Note: the PDK is modified. The flow below ran on IHP SG13G2 with a modified .lib file, in which the cells' delays, pin capacitances and power were randomly rescaled. The results are therefore not those of the original IHP SG13G2. The other PDK files (.lef, .gds, wire RC) are unchanged.

### config.mk
export PLATFORM = ihp-sg13g2
export DESIGN_NAME = chunked_subtractor
export DESIGN_NICKNAME = d
export VERILOG_FILES = /design/src/rtl/chunked_subtractor.sv
export SDC_FILE = /design/constraint.sdc
export NUM_CORES = 1
export LEC_CHECK = 0
export BUFFER_PORTS_ARGS = -buffer_cell sg13g2_buf_1
export CORE_ASPECT_RATIO = 0.8
export CORE_UTILIZATION = 49
export DETAILED_ROUTE_END_ITERATION = 8
export LIB_FILES = /design/modified/sg13g2_stdcell_typ_1p20V_25C.lib
export PLACE_DENSITY = 0.83
export SLEW_MARGIN = 30
export SYNTH_ARGS = -nofsm -noshare
export SYNTH_HDL_FRONTEND = slang
export SYNTH_SLANG_ARGS = --single-unit
### constraint.sdc
create_clock -name CLK -period 0.9 [get_ports CLK]
set_clock_uncertainty 0.1 [all_clocks]
set_input_delay 0.045 -clock CLK [delete_from_list [all_inputs] [get_ports CLK]]
set_output_delay 0.045 -clock CLK [all_outputs]
set_load 0.005 [all_outputs]
### src/rtl/chunked_subtractor.sv
// chunked_subtractor: multi-cycle (N*K)-bit subtractor DIFF = A - B - BIN, one N-bit chunk per clock, LSB first.
// Define CHUNKED_SUBTRACTOR_OVF_EN to add the two's-complement overflow output OVF.
module chunked_subtractor #(
   parameter int N = 4,
   parameter int K = 2
) (
   input  logic           CLK,
   input  logic           N_RESET,
   input  logic           START,
   input  logic [N*K-1:0] A,
   input  logic [N*K-1:0] B,
   input  logic           BIN,
   output logic           BUSY,
   output logic           DONE,
   output logic [N*K-1:0] DIFF,
   output logic           BOUT
`ifdef CHUNKED_SUBTRACTOR_OVF_EN
   ,
   output logic           OVF
`endif
);
   localparam int M  = N * K;
   localparam int IW = (K > 1) ? $clog2(K) : 1;

   localparam logic [1:0] IDLE = 2'd0;
   localparam logic [1:0] RUN  = 2'd1;
   localparam logic [1:0] FIN  = 2'd2;

   logic [1:0]    state;
   logic [IW-1:0] idx;
   logic [M-1:0]  a_q;
   logic [M-1:0]  b_q;
   logic [M-1:0]  acc;
   logic          borrow;
   logic [N:0]    res;
   logic [M-1:0]  acc_next;
   logic          last;
   logic          accept;

   function automatic logic [N:0] sub_chunk(input logic [N-1:0] x,
                                            input logic [N-1:0] y,
                                            input logic         bi);
      return {1'b0, x} - {1'b0, y} - {{N{1'b0}}, bi};
   endfunction

   // Operands shift right each RUN cycle so the active chunk always sits at bit 0;
   // the accumulator fills from the top so chunk K-1 lands in the MSBs.
   always_comb begin
      res      = sub_chunk(a_q[N-1:0], b_q[N-1:0], borrow);
      acc_next = (acc >> N) | (M'(res[N-1:0]) << (M - N));
      last     = (idx == IW'(K - 1));
      accept   = START && ((state == IDLE) || (state == FIN));
   end

   assign BUSY = (state == RUN);
   assign DONE = (state == FIN);

   always_ff @(posedge CLK or negedge N_RESET) begin
      if (!N_RESET) begin
         state  <= IDLE;
         idx    <= '0;
         a_q    <= '0;
         b_q    <= '0;
         acc    <= '0;
         borrow <= 1'b0;
         DIFF   <= '0;
         BOUT   <= 1'b0;
`ifdef CHUNKED_SUBTRACTOR_OVF_EN
         OVF    <= 1'b0;
`endif
      end else begin
         case (state)
            RUN: begin
               a_q    <= a_q >> N;
               b_q    <= b_q >> N;
               borrow <= res[N];
               acc    <= acc_next;
               if (last) begin
                  DIFF  <= acc_next;
                  BOUT  <= res[N];
`ifdef CHUNKED_SUBTRACTOR_OVF_EN
                  // At the last chunk a_q/b_q bit N-1 hold the original operand sign bits.
                  OVF   <= (a_q[N-1] ^ b_q[N-1]) & (res[N-1] ^ a_q[N-1]);
`endif
                  state <= FIN;
               end else begin
                  idx   <= idx + 1'b1;
               end
            end
            default: begin
               if (accept) begin
                  a_q    <= A;
                  b_q    <= B;
                  borrow <= BIN;
                  acc    <= '0;
                  idx    <= '0;
                  state  <= RUN;
               end else begin
                  state  <= IDLE;
               end
            end
         endcase
      end
   end

endmodule

### ihp-sg13g2_excerpts/config.mk
# Excerpt of ihp-sg13g2/config.mk
# The design's config.mk overrides what is set with ?=.
export DONT_USE_CELLS += \
sg13g2_lgcp_1 \
sg13g2_sighold \
sg13g2_slgcp_1 \
sg13g2_dfrbp_2
export MIN_ROUTING_LAYER    ?= Metal2
export MAX_ROUTING_LAYER    ?= Metal5
### ihp-sg13g2_excerpts/tech.lef
# Excerpt of ihp-sg13g2/lef/sg13g2_tech.lef
LAYER Metal1
  TYPE ROUTING ;
  DIRECTION HORIZONTAL ;
  PITCH 0.42 ;
  WIDTH 0.16 ;
END Metal1
LAYER Metal2
  TYPE ROUTING ;
  DIRECTION VERTICAL ;
  PITCH 0.48 ;
  WIDTH 0.20 ;
END Metal2
LAYER Metal3
  TYPE ROUTING ;
  DIRECTION HORIZONTAL ;
  PITCH 0.42 ;
  WIDTH 0.20 ;
END Metal3
LAYER Metal4
  TYPE ROUTING ;
  DIRECTION VERTICAL ;
  PITCH 0.48 ;
  WIDTH 0.20 ;
END Metal4
LAYER Metal5
  TYPE ROUTING ;
  DIRECTION HORIZONTAL ;
  PITCH 0.42 ;
  WIDTH 0.20 ;
END Metal5
# Excerpt of ihp-sg13g2/lef/sg13g2_stdcell.lef
SITE CoreSite
  CLASS CORE ;
  SIZE 0.48 BY 3.78 ;
END CoreSite
### ihp-sg13g2_excerpts/setRC.tcl
# Excerpt of ihp-sg13g2/setRC.tcl
# kohm/um and pF/um, for estimates until the routed wires are extracted.
set_layer_rc -layer Metal2 -resistance 2.53519E-03 -capacitance 1.69121E-04
set_layer_rc -layer Metal3 -resistance 1.54329E-03 -capacitance 1.82832E-04
set_layer_rc -layer Metal4 -resistance 6.31424E-04 -capacitance 1.66454E-04
set_layer_rc -layer Metal5 -resistance 6.84051E-04 -capacitance 8.57431E-05
set_wire_rc -signal -resistance 2.07259E-03 -capacitance 1.73072E-04
set_wire_rc -clock -resistance 2.48603E-03 -capacitance 1.44812E-04
### ihp-sg13g2_excerpts/modified/cells.lib
/* modified .lib: these are not the original PDK's values */
/* Excerpt of the modified library that the flow read. It holds, for a selection of cell families,
   the type with the most total area after synthesis (run 1). It also covers part of the worst setup
   path after layout (run 1). Delay tables are given for some arcs of that path, cut to the rows and
   columns near its slews and loads. Of an arc's conditions, only those that set its delay on the
   path are kept. The other tables are samples, cut to their first index points. Other cells,
   attributes and tables are omitted. */
/* /design/modified/sg13g2_stdcell_typ_1p20V_25C.lib (modified) */
library (sg13g2_stdcell_typ_1p20V_25C) {
  delay_model : table_lookup;
  capacitive_load_unit (1,pf);
  leakage_power_unit : "1pW";
  time_unit : "1ns";
  voltage_unit : "1V";
  nom_voltage : 1.2;
  power_lut_template (POWER_7x7ds1) {
    variable_1 : input_transition_time;
    variable_2 : total_output_net_capacitance;
  }
  lu_table_template (TIMING_DELAY_7x7ds1) {
    variable_1 : input_net_transition;
    variable_2 : total_output_net_capacitance;
  }
  power_lut_template (passive_POWER_7x1ds1) {
    variable_1 : input_transition_time;
  }
  cell (sg13g2_a21oi_1) {
    area : 9.072;
    cell_leakage_power : 97.3055;
    pin (Y) {
      direction : "output";
      function : "!((A1*A2)+B1)";
    }
    pin (A1) {
      direction : "input";
      capacitance : 0.00322489;
    }
    pin (A2) {
      direction : "input";
      capacitance : 0.00326295;
    }
    pin (B1) {
      direction : "input";
      capacitance : 0.00307977;
    }
  }
  cell (sg13g2_a221oi_1) {
    area : 14.5152;
    pin (Y) {
      direction : "output";
      function : "!((A1*A2)+(B1*B2)+C1)";
      timing () {
        related_pin : "A2";
        timing_sense : negative_unate;
        timing_type : combinational;
        when : "(A1 * !B1 * !B2 * !C1)";
        cell_fall (TIMING_DELAY_7x7ds1) {
          index_1 ("0.0966, 0.174");
          index_2 ("0.001, 0.0234, 0.039");
          values ( \
            "0.0910452, 0.198441, 0.266193", \
            "0.115436, 0.232857, 0.302595" \
          );
        }
      }
      timing () {
        related_pin : "B1";
        timing_sense : negative_unate;
        timing_type : combinational;
        when : "(A1 * !A2 * B2 * !C1)";
        cell_rise (TIMING_DELAY_7x7ds1) {
          index_1 ("0.0186, 0.0966");
          index_2 ("0.001, 0.0234");
          values ( \
            "0.0982987, 0.305119", \
            "0.125768, 0.335729" \
          );
        }
      }
    }
    pin (A1) {
      direction : "input";
      capacitance : 0.00317421;
    }
    pin (A2) {
      direction : "input";
      capacitance : 0.00321264;
    }
    pin (B1) {
      direction : "input";
      capacitance : 0.00312925;
    }
    pin (B2) {
      direction : "input";
      capacitance : 0.00323203;
    }
    pin (C1) {
      direction : "input";
      capacitance : 0.00305581;
    }
  }
  cell (sg13g2_and2_1) {
    area : 9.072;
    cell_leakage_power : 178.893;
    pin (X) {
      direction : "output";
      function : "(A*B)";
      timing () {
        related_pin : "A";
        timing_sense : positive_unate;
        timing_type : combinational;
        cell_rise (TIMING_DELAY_7x7ds1) {
          index_1 ("0.0186, 0.0966");
          index_2 ("0.001, 0.0234");
          values ( \
            "0.0364636, 0.0742951", \
            "0.054168, 0.0925348" \
          );
        }
      }
    }
    pin (A) {
      direction : "input";
      capacitance : 0.00236458;
    }
    pin (B) {
      direction : "input";
      capacitance : 0.00235859;
    }
  }
  cell (sg13g2_buf_1) {
    area : 7.2576;
    cell_leakage_power : 86.0473;
    pin (X) {
      direction : "output";
      function : "A";
    }
    pin (A) {
      direction : "input";
      capacitance : 0.00237656;
    }
  }
  cell (sg13g2_buf_2) {
    area : 9.072;
    pin (X) {
      direction : "output";
      function : "A";
      timing () {
        related_pin : "A";
        timing_sense : positive_unate;
        timing_type : combinational;
        cell_fall (TIMING_DELAY_7x7ds1) {
          index_1 ("0.0186, 0.0966, 0.174");
          index_2 ("0.001, 0.0468");
          values ( \
            "0.0463963, 0.0931517", \
            "0.0739698, 0.121713", \
            "0.0920983, 0.141289" \
          );
        }
      }
    }
    pin (A) {
      direction : "input";
      capacitance : 0.00275022;
    }
  }
  cell (sg13g2_dfrbpq_1) {
    area : 48.9888;
    cell_leakage_power : 413.518;
    pin (Q) {
      direction : "output";
      function : "IQ";
    }
    pin (CLK) {
      direction : "input";
      capacitance : 0.00335131;
      internal_power () {
        rise_power (passive_POWER_7x1ds1) {
          index_1 ("0.0186, 0.0966, 0.174");
          values ( \
            "0.00994212, 0.00959445, 0.00961821" \
          );
        }
      }
    }
    pin (D) {
      direction : "input";
      capacitance : 0.00171774;
    }
    pin (RESET_B) {
      direction : "input";
      capacitance : 0.00615486;
    }
    ff (IQ,IQN) {
      clear : "RESET_B'";
      clocked_on : "CLK";
      next_state : "D";
    }
  }
  cell (sg13g2_dfrbpq_2) {
    area : 50.8032;
    pin (Q) {
      direction : "output";
      function : "IQ";
      timing () {
        related_pin : "CLK";
        timing_sense : non_unate;
        timing_type : rising_edge;
        cell_fall (TIMING_DELAY_7x7ds1) {
          index_1 ("0.0186, 0.0966");
          index_2 ("0.001, 0.0468");
          values ( \
            "0.125097, 0.171877", \
            "0.15328, 0.200006" \
          );
        }
      }
    }
    pin (CLK) {
      direction : "input";
      capacitance : 0.00336266;
    }
    pin (D) {
      direction : "input";
      capacitance : 0.00172217;
    }
    pin (RESET_B) {
      direction : "input";
      capacitance : 0.00620817;
    }
    ff (IQ,IQN) {
      clear : "RESET_B'";
      clocked_on : "CLK";
      next_state : "D";
    }
  }
  cell (sg13g2_inv_1) {
    area : 5.4432;
    cell_leakage_power : 64.2633;
    pin (Y) {
      direction : "output";
      function : "!(A)";
      timing () {
        related_pin : "A";
        timing_sense : negative_unate;
        timing_type : combinational;
        cell_fall (TIMING_DELAY_7x7ds1) {
          index_1 ("0.0966, 0.174");
          index_2 ("0.001, 0.0234, 0.039");
          values ( \
            "0.0265884, 0.0789595, 0.104173", \
            "0.0337726, 0.10177, 0.131435" \
          );
        }
      }
    }
    pin (A) {
      direction : "input";
      capacitance : 0.00378503;
    }
  }
  cell (sg13g2_mux2_1) {
    area : 18.144;
    cell_leakage_power : 315.314;
    pin (X) {
      direction : "output";
      function : "(!S*A0)+(S*A1)";
      timing () {
        related_pin : "A0";
        timing_sense : positive_unate;
        timing_type : combinational;
        cell_rise (TIMING_DELAY_7x7ds1) {
          index_1 ("0.0186, 0.0966");
          index_2 ("0.001, 0.0234");
          values ( \
            "0.0419918, 0.0795274", \
            "0.0608677, 0.0985802" \
          );
        }
      }
    }
    pin (A0) {
      direction : "input";
      capacitance : 0.00305861;
    }
    pin (A1) {
      direction : "input";
      capacitance : 0.00317307;
    }
    pin (S) {
      direction : "input";
      capacitance : 0.00555534;
    }
  }
  cell (sg13g2_nand2_1) {
    area : 7.2576;
    cell_leakage_power : 85.3079;
    pin (Y) {
      direction : "output";
      function : "!(A*B)";
      internal_power () {
        related_pin : "B";
        rise_power (POWER_7x7ds1) {
          index_1 ("0.0186, 0.0966, 0.174");
          index_2 ("0.001, 0.0234, 0.039");
          values ( \
            "0.00297313, 0.00319801, 0.00316039", \
            "0.00274062, 0.00299052, 0.00299844", \
            "0.00291794, 0.00289653, 0.00295309" \
          );
        }
      }
    }
    pin (A) {
      direction : "input";
      capacitance : 0.00277049;
    }
    pin (B) {
      direction : "input";
      capacitance : 0.002859;
    }
  }
  cell (sg13g2_nand2b_2) {
    area : 14.5152;
    pin (Y) {
      direction : "output";
      function : "!(!A_N*B)";
      timing () {
        related_pin : "A_N";
        timing_sense : positive_unate;
        timing_type : combinational;
        cell_fall (TIMING_DELAY_7x7ds1) {
          index_1 ("0.0186, 0.0966, 0.174");
          index_2 ("0.001, 0.0468, 0.078");
          values ( \
            "0.0833715, 0.186351, 0.252424", \
            "0.121163, 0.224365, 0.290523", \
            "0.147054, 0.251525, 0.317708" \
          );
        }
      }
    }
    pin (A_N) {
      direction : "input";
      capacitance : 0.00211169;
    }
    pin (B) {
      direction : "input";
      capacitance : 0.00539103;
    }
  }
  cell (sg13g2_nor2b_1) {
    area : 9.072;
    cell_leakage_power : 182.361;
    pin (Y) {
      direction : "output";
      function : "!(A+!B_N)";
      timing () {
        related_pin : "A";
        timing_sense : negative_unate;
        timing_type : combinational;
        cell_rise (TIMING_DELAY_7x7ds1) {
          index_1 ("0.0186, 0.0966");
          index_2 ("0.001, 0.0234");
          values ( \
            "0.0335559, 0.159684", \
            "0.0553414, 0.193192" \
          );
        }
      }
    }
    pin (A) {
      direction : "input";
      capacitance : 0.0026019;
    }
    pin (B_N) {
      direction : "input";
      capacitance : 0.00201668;
    }
  }
  cell (sg13g2_o21ai_1) {
    area : 9.072;
    cell_leakage_power : 100.046;
    pin (Y) {
      direction : "output";
      function : "!((A1+A2)*B1)";
      timing () {
        related_pin : "A1";
        timing_sense : negative_unate;
        timing_type : combinational;
        cell_rise (TIMING_DELAY_7x7ds1) {
          index_1 ("0.0186, 0.0966");
          index_2 ("0.001, 0.0234");
          values ( \
            "0.0521364, 0.174429", \
            "0.0743717, 0.199705" \
          );
        }
      }
      internal_power () {
        related_pin : "B1";
        rise_power (POWER_7x7ds1) {
          index_1 ("0.0186, 0.0966");
          index_2 ("0.001, 0.0234, 0.039");
          values ( \
            "0.00188149, 0.00245205, 0.00244358", \
            "0.0017111, 0.00218983, 0.00223313" \
          );
        }
      }
    }
    pin (A1) {
      direction : "input";
      capacitance : 0.00401214;
    }
    pin (A2) {
      direction : "input";
      capacitance : 0.00397531;
    }
    pin (B1) {
      direction : "input";
      capacitance : 0.00381946;
    }
  }
  cell (sg13g2_or4_1) {
    area : 14.5152;
    cell_leakage_power : 105.493;
    pin (X) {
      direction : "output";
      function : "(A+B+C+D)";
      timing () {
        related_pin : "A";
        timing_sense : positive_unate;
        timing_type : combinational;
        cell_rise (TIMING_DELAY_7x7ds1) {
          index_1 ("0.0186, 0.0966, 0.174");
          index_2 ("0.001, 0.0234");
          values ( \
            "0.0385035, 0.0781989", \
            "0.0630591, 0.102667", \
            "0.0800274, 0.12034" \
          );
        }
      }
    }
    pin (A) {
      direction : "input";
      capacitance : 0.00323481;
    }
    pin (B) {
      direction : "input";
      capacitance : 0.00312144;
    }
    pin (C) {
      direction : "input";
      capacitance : 0.00308049;
    }
    pin (D) {
      direction : "input";
      capacitance : 0.00297786;
    }
  }
  cell (sg13g2_xnor2_1) {
    area : 14.5152;
    cell_leakage_power : 253.197;
    pin (Y) {
      direction : "output";
      function : "!(A^B)";
      timing () {
        related_pin : "A";
        timing_sense : non_unate;
        timing_type : combinational;
        cell_rise (TIMING_DELAY_7x7ds1) {
          index_1 ("0.0186, 0.0966, 0.174");
          index_2 ("0.001, 0.0234");
          values ( \
            "0.0320937, 0.109985", \
            "0.0483433, 0.128964", \
            "0.0584378, 0.145357" \
          );
        }
      }
    }
    pin (A) {
      direction : "input";
      capacitance : 0.00618397;
    }
    pin (B) {
      direction : "input";
      capacitance : 0.00559714;
    }
  }
}
(results with the modified .lib)
Word level (Yosys, flattened, before mapping)
Index checks and enable logic that the tools add are counted.
W data, S select, Z words.
{"block": "word_totals", "reg_bits": 37, "input_bits": 20, "output_inout_bits": 11}
{"block": "op_classes", "add_sub_neg": 3, "n_eq_ne": 3, "muxes": 14, "bitwise_logic": 1, "reduce_logical": 5}
{"cell": "$mux W8", "n": 6}
{"cell": "$or A4 B8 Y8", "n": 1}
{"cell": "$mux W1", "n": 6}
{"cell": "$sub A4 B4 Y5", "n": 1}
{"cell": "$sub A5 B1 Y5", "n": 1}
{"cell": "$mux W2", "n": 2}
{"cell": "$eq A2 B1 Y1 const B", "n": 1}
{"cell": "$eq A2 B2 Y1 const B", "n": 1}
{"cell": "$logic_not A2 Y1", "n": 1}
{"cell": "$ne A2 B1 Y1 const B", "n": 1}
{"cell": "$reduce_and A2 Y1", "n": 1}
{"cell": "$reduce_bool A2 Y1", "n": 1}
{"cell": "$add A1 B1 Y1 const B", "n": 1}
{"cell": "$logic_and A1 B1 Y1", "n": 1}
{"cell": "$logic_or A1 B1 Y1", "n": 1}

Longest topological paths before layout
Gate-level depths: netlist (run 1).
{"block": "logic_depth", "word_depth": 5, "depth_mapped": 8}

Worst setup path after synthesis (run 1)
Ideal clock, no wire load.
{"block": "synth_timing", "kind": "flip-flop to flip-flop", "start": "reg b_q[0]", "end": "reg BOUT", "setup_time_ns": 0.093, "arrival_ns": 0.829, "required_time_ns": 0.707, "setup_slack_ns": -0.122, "path_stages_with_launch": 6, "path_buffers": 0, "synth_period_minus_slack_ns": 1.022, "cell_sequence": "dfrbpq_1 > nor2b_2 > a221oi_1 > a221oi_1 > a21oi_1 > o21ai_1"}
{"block": "synth_via", "elab_chain_len": 2}
{"element": "from (decl)", "line_no": "32", "rtl": "logic [M-1:0] b_q;"}
{"element": "from (signal assigned)", "line_no": "75", "rtl": "b_q <= b_q >> N;"}
{"element": "$sub A4 B4 Y5", "line_no": "43", "rtl": "return {1'b0, x} - {1'b0, y} - {{N{1'b0}}, bi};"}
{"element": "$sub A5 B1 Y5", "line_no": "43"}
{"element": "to (signal assigned)", "line_no": "80", "rtl": "BOUT <= res[N];"}
{"element": "to (decl)", "line_no": "16", "rtl": "output logic BOUT"}
Every way passes these cells.
A chain may end at the register's enable or synchronous reset.

Final worst setup path (run 1)
{"block": "layout_timing", "start": "reg b_q[0]", "end": "reg borrow"}
{"block": "layout_via", "elab_chain_len": 3}
{"element": "$sub A4 B4 Y5", "line_no": "43"}
{"element": "$sub A5 B1 Y5", "line_no": "43"}
{"element": "$mux W1", "line_no": "72", "rtl": "case (state)"}
{"element": "to (signal assigned)", "line_no": "76", "rtl": "borrow <= res[N];"}
{"element": "to (decl)", "line_no": "34", "rtl": "logic borrow;"}
Every way passes these cells.

Use of the excerpt's cells after synthesis (run 1)
{"lib_cell": "dfrbpq_1", "n": 33, "area_um2": 1616.6}
{"lib_cell": "o21ai_1", "n": 19, "area_um2": 172.4}
{"lib_cell": "nand2_1", "n": 19, "area_um2": 137.9}
{"lib_cell": "a21oi_1", "n": 12, "area_um2": 108.9}
{"lib_cell": "inv_1", "n": 16, "area_um2": 87.1}
{"lib_cell": "nor2b_1", "n": 9, "area_um2": 81.6}
{"lib_cell": "mux2_1", "n": 4, "area_um2": 72.6}
{"lib_cell": "xnor2_1", "n": 4, "area_um2": 58.1}
{"lib_cell": "buf_1", "n": 7, "area_um2": 50.8}
{"lib_cell": "a221oi_1", "n": 3, "area_um2": 43.5}
{"lib_cell": "or4_1", "n": 2, "area_um2": 29.0}
{"lib_cell": "nand2b_2", "n": 1, "area_um2": 14.5}
{"lib_cell": "and2_1", "n": 1, "area_um2": 9.1}
{"lib_cell": "buf_2", "n": 1, "area_um2": 9.1}
{"lib_cell": "other types (9)", "n": 29, "area_um2": 290.0}
{"lib_cell": "all cells", "n": 160, "area_um2": 2781.2}

Cell delays on the worst setup path of the routed design (run 1)
Extracted parasitics: loads include the wires, and delays are computed at the effective capacitance, not at the whole load.
{"block": "layout_launch", "kind": "flip-flop to flip-flop", "launch_clock_arrival_ns": 0.1617}
{"lib_cell": "dfrbpq_2", "arc": "CLK to Q", "edges": "rise to fall", "input_wire_delay_ns": 0.0000, "input_transition_ns": 0.0301, "load_cap_pF": 0.0091, "cell_delay_ns": 0.1375}
{"lib_cell": "nand2b_2", "arc": "A_N to Y", "edges": "fall to fall", "input_wire_delay_ns": 0.0000, "input_transition_ns": 0.0209, "load_cap_pF": 0.0068, "cell_delay_ns": 0.0976}
{"lib_cell": "a221oi_1", "arc": "B1 to Y", "edges": "fall to rise", "input_wire_delay_ns": 0.0000, "input_transition_ns": 0.0410, "load_cap_pF": 0.0055, "cell_delay_ns": 0.1479}
{"lib_cell": "a221oi_1", "arc": "A2 to Y", "edges": "rise to fall", "input_wire_delay_ns": 0.0001, "input_transition_ns": 0.1390, "load_cap_pF": 0.0060, "cell_delay_ns": 0.1297}
{"lib_cell": "buf_2", "arc": "A to X", "edges": "fall to fall", "input_wire_delay_ns": 0.0000, "input_transition_ns": 0.0952, "load_cap_pF": 0.0162, "cell_delay_ns": 0.0893}
{"lib_cell": "a221oi_1", "arc": "B2 to Y", "edges": "fall to rise", "input_wire_delay_ns": 0.0001, "input_transition_ns": 0.0294, "load_cap_pF": 0.0063, "cell_delay_ns": 0.1632}
{"lib_cell": "inv_1", "arc": "A to Y", "edges": "rise to fall", "input_wire_delay_ns": 0.0000, "input_transition_ns": 0.1484, "load_cap_pF": 0.0040, "cell_delay_ns": 0.0397}
{"block": "layout_capture", "arrival_ns": 0.9671, "required_time_ns": 0.8843, "setup_slack_ns": -0.0828}

(results with the modified .lib)
==> results of run 1 <==
## cells in the final DEF (no fill, tap or decap), types with 2 or more instances in the layout
cell type / n
nand2_1: 18
a221oi_1: 3
nor2_1: 8
nand2b_1: 4
xor2_1: 2
inv_1: 23
buf_2: 10
nor2b_2: 2
or4_1: 2
a21oi_1: 11
mux2_1: 4
xnor2_1: 4
nand3_1: 2
o21ai_1: 19
a22oi_1: 8
dfrbpq_1: 31
dfrbpq_2: 2
buf_4: 11
buf_1: 52
a21oi_2: 2
dlygate4sd3_1: 17
a21o_1: 2
nor2b_1: 8
## logic make-up (layout without fill, tap and decap cells)
kind of cell           after synthesis  in the layout  synth area share [%]
multiplexers                         4              4                  2.61
flip-flops                          33             33                  58.1
buffers and inverters               24            113                  5.28
AND/OR/NAND/NOR                     48             48                  14.6
XOR/XNOR                             6              6                  3.13
AO/OA/AOI/OAI                       45             45                  16.2
## where the power goes
group | internal [uW] | total [uW] | switching, uW
logic | 1310 | 2430 | 1120
clock network | 528 | 936 | 407
registers | 2630 | 2880 | 249
total | 4470 | 6240 | 1780
## timing repair
action,CTS,global route
hold buffers,17,0
endpoints found under the hold margin,18,0
gates resized for setup,3,4
setup buffers,1,4
pin swaps,5,5
setup endpoints to repair,6,18
gates cloned,0,0
## cell usage after synthesis (3+ instances only)
cell / n
buf_1: 7
dfrbpq_1: 33
o21ai_1: 19
nand2b_1: 4
a221oi_1: 3
mux2_1: 4
inv_1: 16
nor2_1: 8
a21oi_1: 12
nand2_1: 19
a22oi_1: 8
xnor2_1: 4
nor2b_1: 9
## final timing paths
kind	cells after the start	endpoint	slack, ns
setup reg to reg	6	borrow$_DFFE_PN0P_	-0.08
setup / recovery	6	borrow$_DFFE_PN0P_	-0.08
hold / removal	5	borrow$_DFFE_PN0P_	0.04
hold reg to reg	1	DIFF[1]$_DFFE_PN0P_	0.11
min in group asynchronous	2	borrow$_DFFE_PN0P_	0.27
max in group asynchronous	3	b_q[4]$_DFFE_PN0P_	0.19
## through the flow
stage / total power [uW] / area [um^2] / cells / setup TNS [ns] / hold slack (ns)
floorplan: 4380 / 2790 / 160 / -0.181 / 0.0178
global placement: 5010 / 3170 / 211 / -0.0957 / 0.104
detailed placement: 5090 / 3170 / 211 / -0.342 / 0.106
CTS: 6160 / 3640 / 245 / -0.237 / 0.0368
global route: 6650 / 3680 / 249 / -0.577 / 0.0382
finish: 6240 / 3680 / 249 / -0.184 / 0.0432
## layout make-up
class	count	share of cell area, %
Clock buffer	9	3.55
Multi-Input combinational cell	103	28.0
Inverter	16	2.37
Clock inverter	7	1.03
Timing Repair Buffer	81	21.0
Sequential cell	33	44.0
## routing by layer
metal / vias to the layer above / global-route usage [%]
Metal5: - / 0
Metal4: 2 / 0
Metal3: 26 / 10.0
Metal2: 559 / 15.8
Metal1: 734 / -
## critical path: stages, from the launching register on
cell and delay [ns]:
dfrbpq_2 0.14, nand2b_2 0.10, a221oi_1 0.15, a221oi_1 0.13, buf_2 0.09, a221oi_1 0.16, inv_1 0.04
## sequential cells by signal, summed over array words and instances (netlist names)
register  count
state         2
idx           1
acc           4
DIFF          8
b_q           8
borrow        1
BOUT          1
a_q           8
==> out/metrics.yaml, run 1 <==
detailed_routing:
  antenna_left: 0
  vias: 1321
  drt_iter0_drc: 83
  wire_per_inst_um: 20.6
  routed-wl-metal4_um: 125
  wl_um: 5140
  dr.pass1.iters: 4
  via_per_inst: 5.31
  wl_metal2_um: 2790
  highest_layer: "Metal5"
  wl_metal3_um: 2220
  drc_errors: 0
outcome:
  outcome: "finished, violations left"
  violations: "setup timing"
timing:
  fin_ws_ns: -0.0828
  hold_viol_final: 0
  setup_viol: 4
  period_needed_ns: 0.983
  tightest_slew_ns: 0.194
  max_freq_ghz: 1.02
  drv_fanout: 0
  fin_crit_sh_pct: 109
  max_slew_margin_pct: 92.3
  slew_viol_final: 0
  rsz0062_at_grt: "yes"
floorplan:
  ioPinCount: 31
  die_w_um: 119
  die_h_um: 102
  fp-row-count: 17
  core_region_area_um2: 5370
  taps: 0
  die_area_um2: 12200
  start_util_pct: 51.8
cts:
  worst_setup_hold_path_clk_slew_ns: 0.04
  cts_tree: "built"
  cts_made_buffers: 9
  htreeDepth: 3
  insertion_delay_ns: 0.17
  clk_path_buf_depth: 2
  cts_sinks: 33
  ctsRootBufferMaster: "buf_4"
placed_design:
  place.gp.congestion: 0.526
  post-dp-hpwl_um: 3680
  io_buffers: 30
  pre_cts_slack_ns: -0.0694
pwr:
  peakVddDrop_mv: 11.6
  p_per_area_nw_per_um2: 1700
  p_leak_uw: 0.116
finish:
  nets: 264
  postLayoutCoreUtil_pct: 68.6
  layout-drive-gt1-share_pct: 11.6
  fill_cells: 242
  num_antenna_cells: 0
  syn_to_final_growth_pct: 32.4
  regArea_um2: 1620
  multi_input_area_um2: 1030
worst_hold_path:
  worstHoldStart: "BIN"
  hold_class: "input port to flop"
worst_setup_path:
  startpoint: "b_q[0]$_DFFE_PN0P_"
  crit_required_ns: 0.88
  startpoint_type: "flop"
  endpoint_kind: "flop"
  arrival_ns: 0.97
  reg2reg_from: "b_q[0]$_DFFE_PN0P_"
  crit_type: "flop to flop"
  path_max_fanout: 3
yosys:
  synth_area_leaders: "dfrbpq_1 (58%), o21ai_1 (6.2%), nand2_1 (5.0%)"
  synth_top_cell_by_area: "dfrbpq_1"
  synth-seq-cells: 33
  synthCells: 160
  synth-main-ff-cell: "dfrbpq_1"
  ys_warn_count: 1
  seq_area_frac_synth_pct: 58.1
  avgSynthCellArea_um2: 17.4
  netlist.area_leader.share_pct: 58.1
  yosys.cell_types.count: 23
  synth.net_count: 180
  syn_area_um2: 2780
job:
  drv_cap: 0
grt:
  grt_pass1_vias: 1349
  grt_max_degree: 9
  track_usage_pct: 6.30
  antenna_found_initial: 0
  grt_pass1_wl_um: 8400
  gr-total-overflow: 0
(Power assumes the default switching activity.)
==> inputs of run 2 (changes only) <==
Settings changed: CTS_BUF_LIST set to sg13g2_buf_16, REMOVE_ABC_BUFFERS set to 1.
(results with the modified .lib)
==> run 2 against run 1 <==
  * The run still ends with setup timing unresolved
  * Sequential power hardly changed
  * Sequential share of layout area decreased by 2.2 points
  * Non-clock buffer count decreased by 4
  * First-iteration DRC count is 13% higher
  * Critical path depth did not move
  * Wire length fell by 0.23%
  * Critical path type unchanged
==> out/metrics.yaml, run 2 (synthesis results as in run 1) <==
worst_setup_path:
  rr_endpoint: "DIFF[7]$_DFFE_PN0P_"
  endpoint_kind: "flop"
  slowest_delay_ns: 0.17  # about the same
  startpoint_type: "flop"
  r2r_setup_slack_ns: -0.12  # -0.03 ns
  slowest_stage: "a221oi_1"
  critPathTopFamily: "compound AO/OA/AOI/OAI gates"
  startpoint: "b_q[0]$_DFFE_PN0P_"
  crit_path_frequent_cell: "a221oi_1"
  rr_worst_depth: 6  # unchanged
  crit_type: "flop to flop"
  reg2reg_from: "b_q[0]$_DFFE_PN0P_"
  crit_chain: "nand2b_2 -> a221oi_1 -> a221oi_1 -> buf_2 -> xnor2_1 -> o21ai_1"
  path_max_fanout: 3  # unchanged
  arrival_ns: 0.94  # -0.03 ns
  crit_required_ns: 0.82  # -0.06 ns
  crit_buf_inv: 1  # -1
timing:
  hold_ws_ns: 0.0113  # -0.0319 ns
  drv_fanout: 0  # unchanged
  max_freq_ghz: 0.985  # -3.2%
  max_slew_margin_pct: 91.6  # -0.66 points
  rsz0062_at_grt: "yes"
  setup_viol: 5  # +1
  tightest_slew_ns: 0.211  # +0.0166 ns
  fin_crit_sh_pct: 113  # +3.6 points
  fin_ws_ns: -0.115  # -0.0326 ns
  slew_viol_final: 0  # unchanged
  period_needed_ns: 1.02  # +0.0326 ns
  hold_viol_final: 0  # unchanged
cts:
  ctsRootBufferMaster: "buf_16"
  htreeDepth: 3  # unchanged
  insertion_delay_ns: 0.12  # -0.05 ns
  cts_tree: "built"
  worst_setup_hold_path_clk_slew_ns: 0.02  # -0.02 ns
  clk_path_buf_depth: 2  # unchanged
  cts_sinks: 33  # unchanged
  cts_made_buffers: 9  # unchanged
floorplan:
  die_area_um2: 12200  # unchanged
  die_w_um: 119  # unchanged
  start_util_pct: 51.8  # unchanged
  ioPinCount: 31  # unchanged
  taps: 0  # unchanged
  core_region_area_um2: 5370  # unchanged
  fp-row-count: 17  # unchanged
  die_h_um: 102  # unchanged
finish:
  num_antenna_cells: 0  # unchanged
  top_regs: "DIFF (8), a_q (8), b_q (8)"
  layout-drive-gt1-share_pct: 11.8  # +0.19 points
  nets: 260  # -1.5%
  regArea_um2: 1620  # -0.11%
  final_common_cell: "buf_1"
  fill_cells: 223  # -7.9%
  design_area_um2: 3870  # +5.1%
  syn_to_final_growth_pct: 39.1
  multi_input_area_um2: 1030  # +0.18%
  layout_common_cells: "buf_1 (54), dfrbpq_1 (32), inv_1 (23), nand2_1 (19), o21ai_1 (19)"
detailed_routing:
  vias: 1325  # +0.30%
  drt_iter0_drc: 94  # +13%
  wire_per_inst_um: 20.9  # +1.4%
  dr.pass1.iters: 5  # +1
  via_per_inst: 5.41  # +1.9%
  wl_um: 5130  # -0.23%
  drc_errors: 0  # unchanged
  antenna_left: 0  # unchanged
worst_hold_path:
  hold_end: "a_q[1]$_DFFE_PN0P_"
  hold_class: "input port to flop"
  min_path_cells: 3  # -2
  worstHoldStart: "A[1]"
pwr:
  switchingPower_uw: 1970  # +11%
  seqPwrFrac_pct: 36.5  # -9.6 points
  p_per_area_nw_per_um2: 2040  # +20%
  p_total_uw: 7890  # +26%
  swShare_pct: 24.9  # -3.5 points
  clockPowerShare_pct: 33.0  # +18 points
  p_comb_share_pct: 30.6  # -8.3 points
  intPower_uw: 5920  # +33%
  p_leak_uw: 0.110  # -4.5%
  peakVddDrop_mv: 13.0  # +12%
grt:
  grt_pass1_wl_um: 8860  # +5.4%
  gr-total-overflow: 0  # unchanged
  track_usage_pct: 6.57  # +0.27 points
  grt_pass1_vias: 1438  # +6.6%
  grt_max_degree: 9  # unchanged
  antenna_found_initial: 0  # unchanged
placed_design:
  post-dp-hpwl_um: 3810  # +3.5%
  pre_cts_slack_ns: -0.0927  # -0.0233 ns
  place.gp.congestion: 0.487  # -7.3%
  placed_area_um2: 3210  # +1.0%
  io_buffers: 30  # unchanged
outcome:
  outcome: "finished, violations left"
  violations: "setup timing"
job:
  drv_cap: 0  # unchanged
## run 2: changes by cell type in the layout (fill, tap and decap cells not counted), sizes merged
cell	delta
dlygate4sd3	-7
buf	+3
## run 2: power groups by stage
stage	registers [uW]	logic, uW	clock network, uW
3_3_place_gp	2860	2200	0
3_5_place_dp	2880	2260	0
5_1_grt	2940	2680	2700
6_report	2880	2410	2600
4_1_cts	2880	2360	2630
2_1_floorplan	2850	1420	0
## run 2: timing repair
item,4_1_cts,5_1_grt
setup endpoints to repair,6,18
pin swaps,10,4
setup buffers,2,2
hold buffers,10,0
resized for setup,4,4
endpoints found under the hold margin,10,0
## run 2: how the worst max path moves through the flow
| stage | to | cells past startpoint |
|---|---|---|
| after floorplan | a_q[4]$_DFFE_PN0P_ | 4 |
| after global placement | BOUT$_DFFE_PN0P_ | 6 |
| after detailed placement | BOUT$_DFFE_PN0P_ | 6 |
| after CTS | acc[7]$_DFFE_PN0P_ | 6 |
| after global routing | BOUT$_DFFE_PN0P_ | 6 |
| final | DIFF[7]$_DFFE_PN0P_ | 6 |
## run 2: tightest hold or removal path: cells and delay by family
kind	cells	cell delay [ns]
AO/OA/AOI/OAI	2	0.11
buffers and inverters	1	0.04
## run 2: metal layers
layer | wire (um) | track usage, % | share of wire [%] | vias to the layer above
Metal2 | 2860 | 16.8 | 56 | 574
Metal4 | 97 | 0 | 1.9 | 0
Metal5 | 0 | 0 | 0 | -
Metal1 | - | - | - | 730
Metal3 | 2170 | 10.2 | 42 | 21
## run 2: per-stage QoR
stage | TNS (ns) | util (%) | std cells
final | -0.427 | 72.1 | 245
after global routing | -0.709 | 72.1 | 245
after CTS | -0.377 | 71.6 | 243
after detailed placement | -0.369 | 59.7 | 215
after global placement | -0.173 | 59.7 | 215
after floorplan | -9.49 | - | 152
## run 2: final cells by class
cell class / count / area share (%)
inverter: 16 / 2.25
clock inverter: 7 / 0.985
timing repair buffer: 77 / 17.7
sequential: 33 / 41.8
multi-input combinational: 103 / 26.7
clock buffer: 9 / 10.6
==> inputs of run 3 (changes only) <==
Settings changed: CORE_UTILIZATION 49 to 44, PLACE_DENSITY 0.83 to 0.77.
(results with the modified .lib)
==> run 3 against run 2 <==
  * The flow still finishes with violations (setup timing)
  * Maximum frequency rose by 1.7%
  * Utilization fell by 8.3 points
  * Clock-buffer cell count did not move
  * Global-route usage fell by 0.89 points
  * Wire length fell by 7.0%
  * Design area fell by 0.94%
  * Critical path depth did not move
==> out/metrics.yaml, run 3 (synthesis results as in run 1) <==
timing:
  fin_ws_ns: -0.0980  # +0.0173 ns
  max_slew_margin_pct: 91.1  # -0.49 points
  tightest_slew_ns: 0.223  # +0.0122 ns
  slew_viol_final: 0  # unchanged
  setup_viol: 4  # -1
  max_freq_ghz: 1.00  # +1.7%
  hold_ws_ns: 0.0101  # -0.00122 ns
  hold_viol_final: 0  # unchanged
  fin_crit_sh_pct: 111  # -1.9 points
  drv_fanout: 0  # unchanged
  period_needed_ns: 0.998  # -0.0173 ns
  rsz0062_at_grt: "yes"
cts:
  worst_setup_hold_path_clk_slew_ns: 0.02  # about the same
  clk_path_buf_depth: 2  # unchanged
  insertion_delay_ns: 0.12  # about the same
  ctsRootBufferMaster: "buf_16"
  cts_made_buffers: 9  # unchanged
  cts_sinks: 33  # unchanged
  htreeDepth: 3  # unchanged
  cts_tree: "built"
floorplan:
  ioPinCount: 31  # unchanged
  die_area_um2: 13100  # +7.7%
  die_h_um: 106  # +3.6%
  fp-row-count: 18  # +1
  start_util_pct: 46.3  # -5.5 points
  core_region_area_um2: 6010  # +12%
  taps: 0  # unchanged
  die_w_um: 124  # +3.9%
worst_setup_path:
  crit_buf_inv: 1  # unchanged
  crit_type: "flop to flop"
  crit_required_ns: 0.82  # about the same
  crit_path_frequent_cell: "a221oi_1"
  arrival_ns: 0.92  # -0.02 ns
  r2r_setup_slack_ns: -0.1  # +0.02 ns
  endpoint_kind: "flop"
  crit_chain: "nor2b_2 -> a221oi_1 -> a221oi_1 -> buf_2 -> xnor2_1 -> o21ai_1"
  startpoint_type: "flop"
  critPathTopFamily: "compound AO/OA/AOI/OAI gates"
  slowest_delay_ns: 0.24  # +0.07 ns
  slowest_stage: "a221oi_1"
  path_max_fanout: 3  # unchanged
placed_design:
  placed_area_um2: 3180  # -0.74%
  pre_cts_slack_ns: -0.141  # -0.0478 ns
  place.gp.congestion: 0.496  # +1.7%
  post-dp-hpwl_um: 3540  # -7.1%
  io_buffers: 30  # unchanged
finish:
  num_antenna_cells: 0  # unchanged
  layout_common_cells: "buf_1 (50), dfrbpq_1 (29), inv_1 (23), nand2_1 (19), o21ai_1 (19)"
  nets: 255  # -1.9%
  layout-drive-gt1-share_pct: 14.6  # +2.7 points
  fill_cells: 313  # +40%
  design_area_um2: 3830  # -0.94%
  postLayoutCoreUtil_pct: 63.8  # -8.3 points
  syn_to_final_growth_pct: 37.8
  regArea_um2: 1620  # +0.34%
  multi_input_area_um2: 1040  # +0.70%
  top_regs: "DIFF (8), a_q (8), b_q (8)"
  final_common_cell: "buf_1"
detailed_routing:
  drt_iter0_drc: 75  # -20%
  wire_per_inst_um: 19.9  # -5.0%
  wl_um: 4770  # -7.0%
  antenna_left: 0  # unchanged
  dr.pass1.iters: 4  # -1
  via_per_inst: 5.38  # -0.54%
  drc_errors: 0  # unchanged
  vias: 1291  # -2.6%
worst_hold_path:
  hold_class: "input port to flop"
job:
  drv_cap: 0  # unchanged
pwr:
  p_per_area_nw_per_um2: 2050  # +0.62%
  p_total_uw: 7860  # -0.32%
  peakVddDrop_mv: 16.0  # +24%
  p_leak_uw: 0.141  # +28%
grt:
  grt_pass1_vias: 1393  # -3.1%
  gr-total-overflow: 0  # unchanged
  grt_max_degree: 9  # unchanged
  antenna_found_initial: 0  # unchanged
  grt_pass1_wl_um: 8130  # -8.2%
  track_usage_pct: 5.68  # -0.89 points
outcome:
  violations: "setup timing"
  outcome: "finished, violations left"
run 3: cell types whose count changed in the layout (fill, tap and decap cells not counted), sizes merged:
| cell | delta |
|---|---|
| dlygate4sd3 | -2 |
| buf | -3 |
run 3: stage by stage:
stage,instances,TNS [ns]
2_1_floorplan,152,-9.49
3_3_place_gp,211,-0.190
3_5_place_dp,211,-0.486
4_1_cts,238,-0.316
5_1_grt,240,-0.659
6_report,240,-0.372
run 3: path summary, 6_finish.rpt:
check,start,depth (start not counted),endpoint
max in group asynchronous,N_RESET,2,acc[6]$_DFFE_PN0P_
hold reg to reg,acc[5]$_DFFE_PN0P_,1,DIFF[1]$_DFFE_PN0P_
setup / recovery,b_q[0]$_DFFE_PN0P_,6,acc[7]$_DFFE_PN0P_
hold / removal,B[0],3,b_q[0]$_DFFE_PN0P_
min in group asynchronous,N_RESET,1,state[0]$_DFFE_PN0P_
setup reg to reg,b_q[0]$_DFFE_PN0P_,6,acc[7]$_DFFE_PN0P_
run 3: cell type report:
cell class / instances / area share [%]
multi-input cells: 103 / 27.1
inverters: 16 / 2.27
clock inverters: 7 / 0.994
flip-flops and latches: 33 / 42.4
repair buffers: 72 / 16.6
clock buffers: 9 / 10.7
run 3: tightest hold or removal path: stages:
cell and delay, ns:
buf_1 0.04, a21oi_1 0.07, o21ai_1 0.04
run 3: timing repair:
action                     in CTS  in global routing
hold buffers                    8                  0
setup endpoints to repair       6                 20
setup buffers                   3                  2
hold endpoints to repair        8                  0
gates resized for setup         5                  8
gates cloned                    0                  0
pin swaps                       6                  9
run 3: power by group:
part | switching (uW) | internal, uW | total, uW
registers | 246 | 2650 | 2890
logic | 1090 | 1290 | 2380
clock network | 585 | 2000 | 2590
run 3: layer usage:
layer   routed length, um  GRT usage, %  vias to the layer above
Metal5                  0             0                        -
Metal4                 56             0                        0
Metal3               2120          8.89                       17
Metal2               2600          14.7                      558
Metal1                  -             -                      716
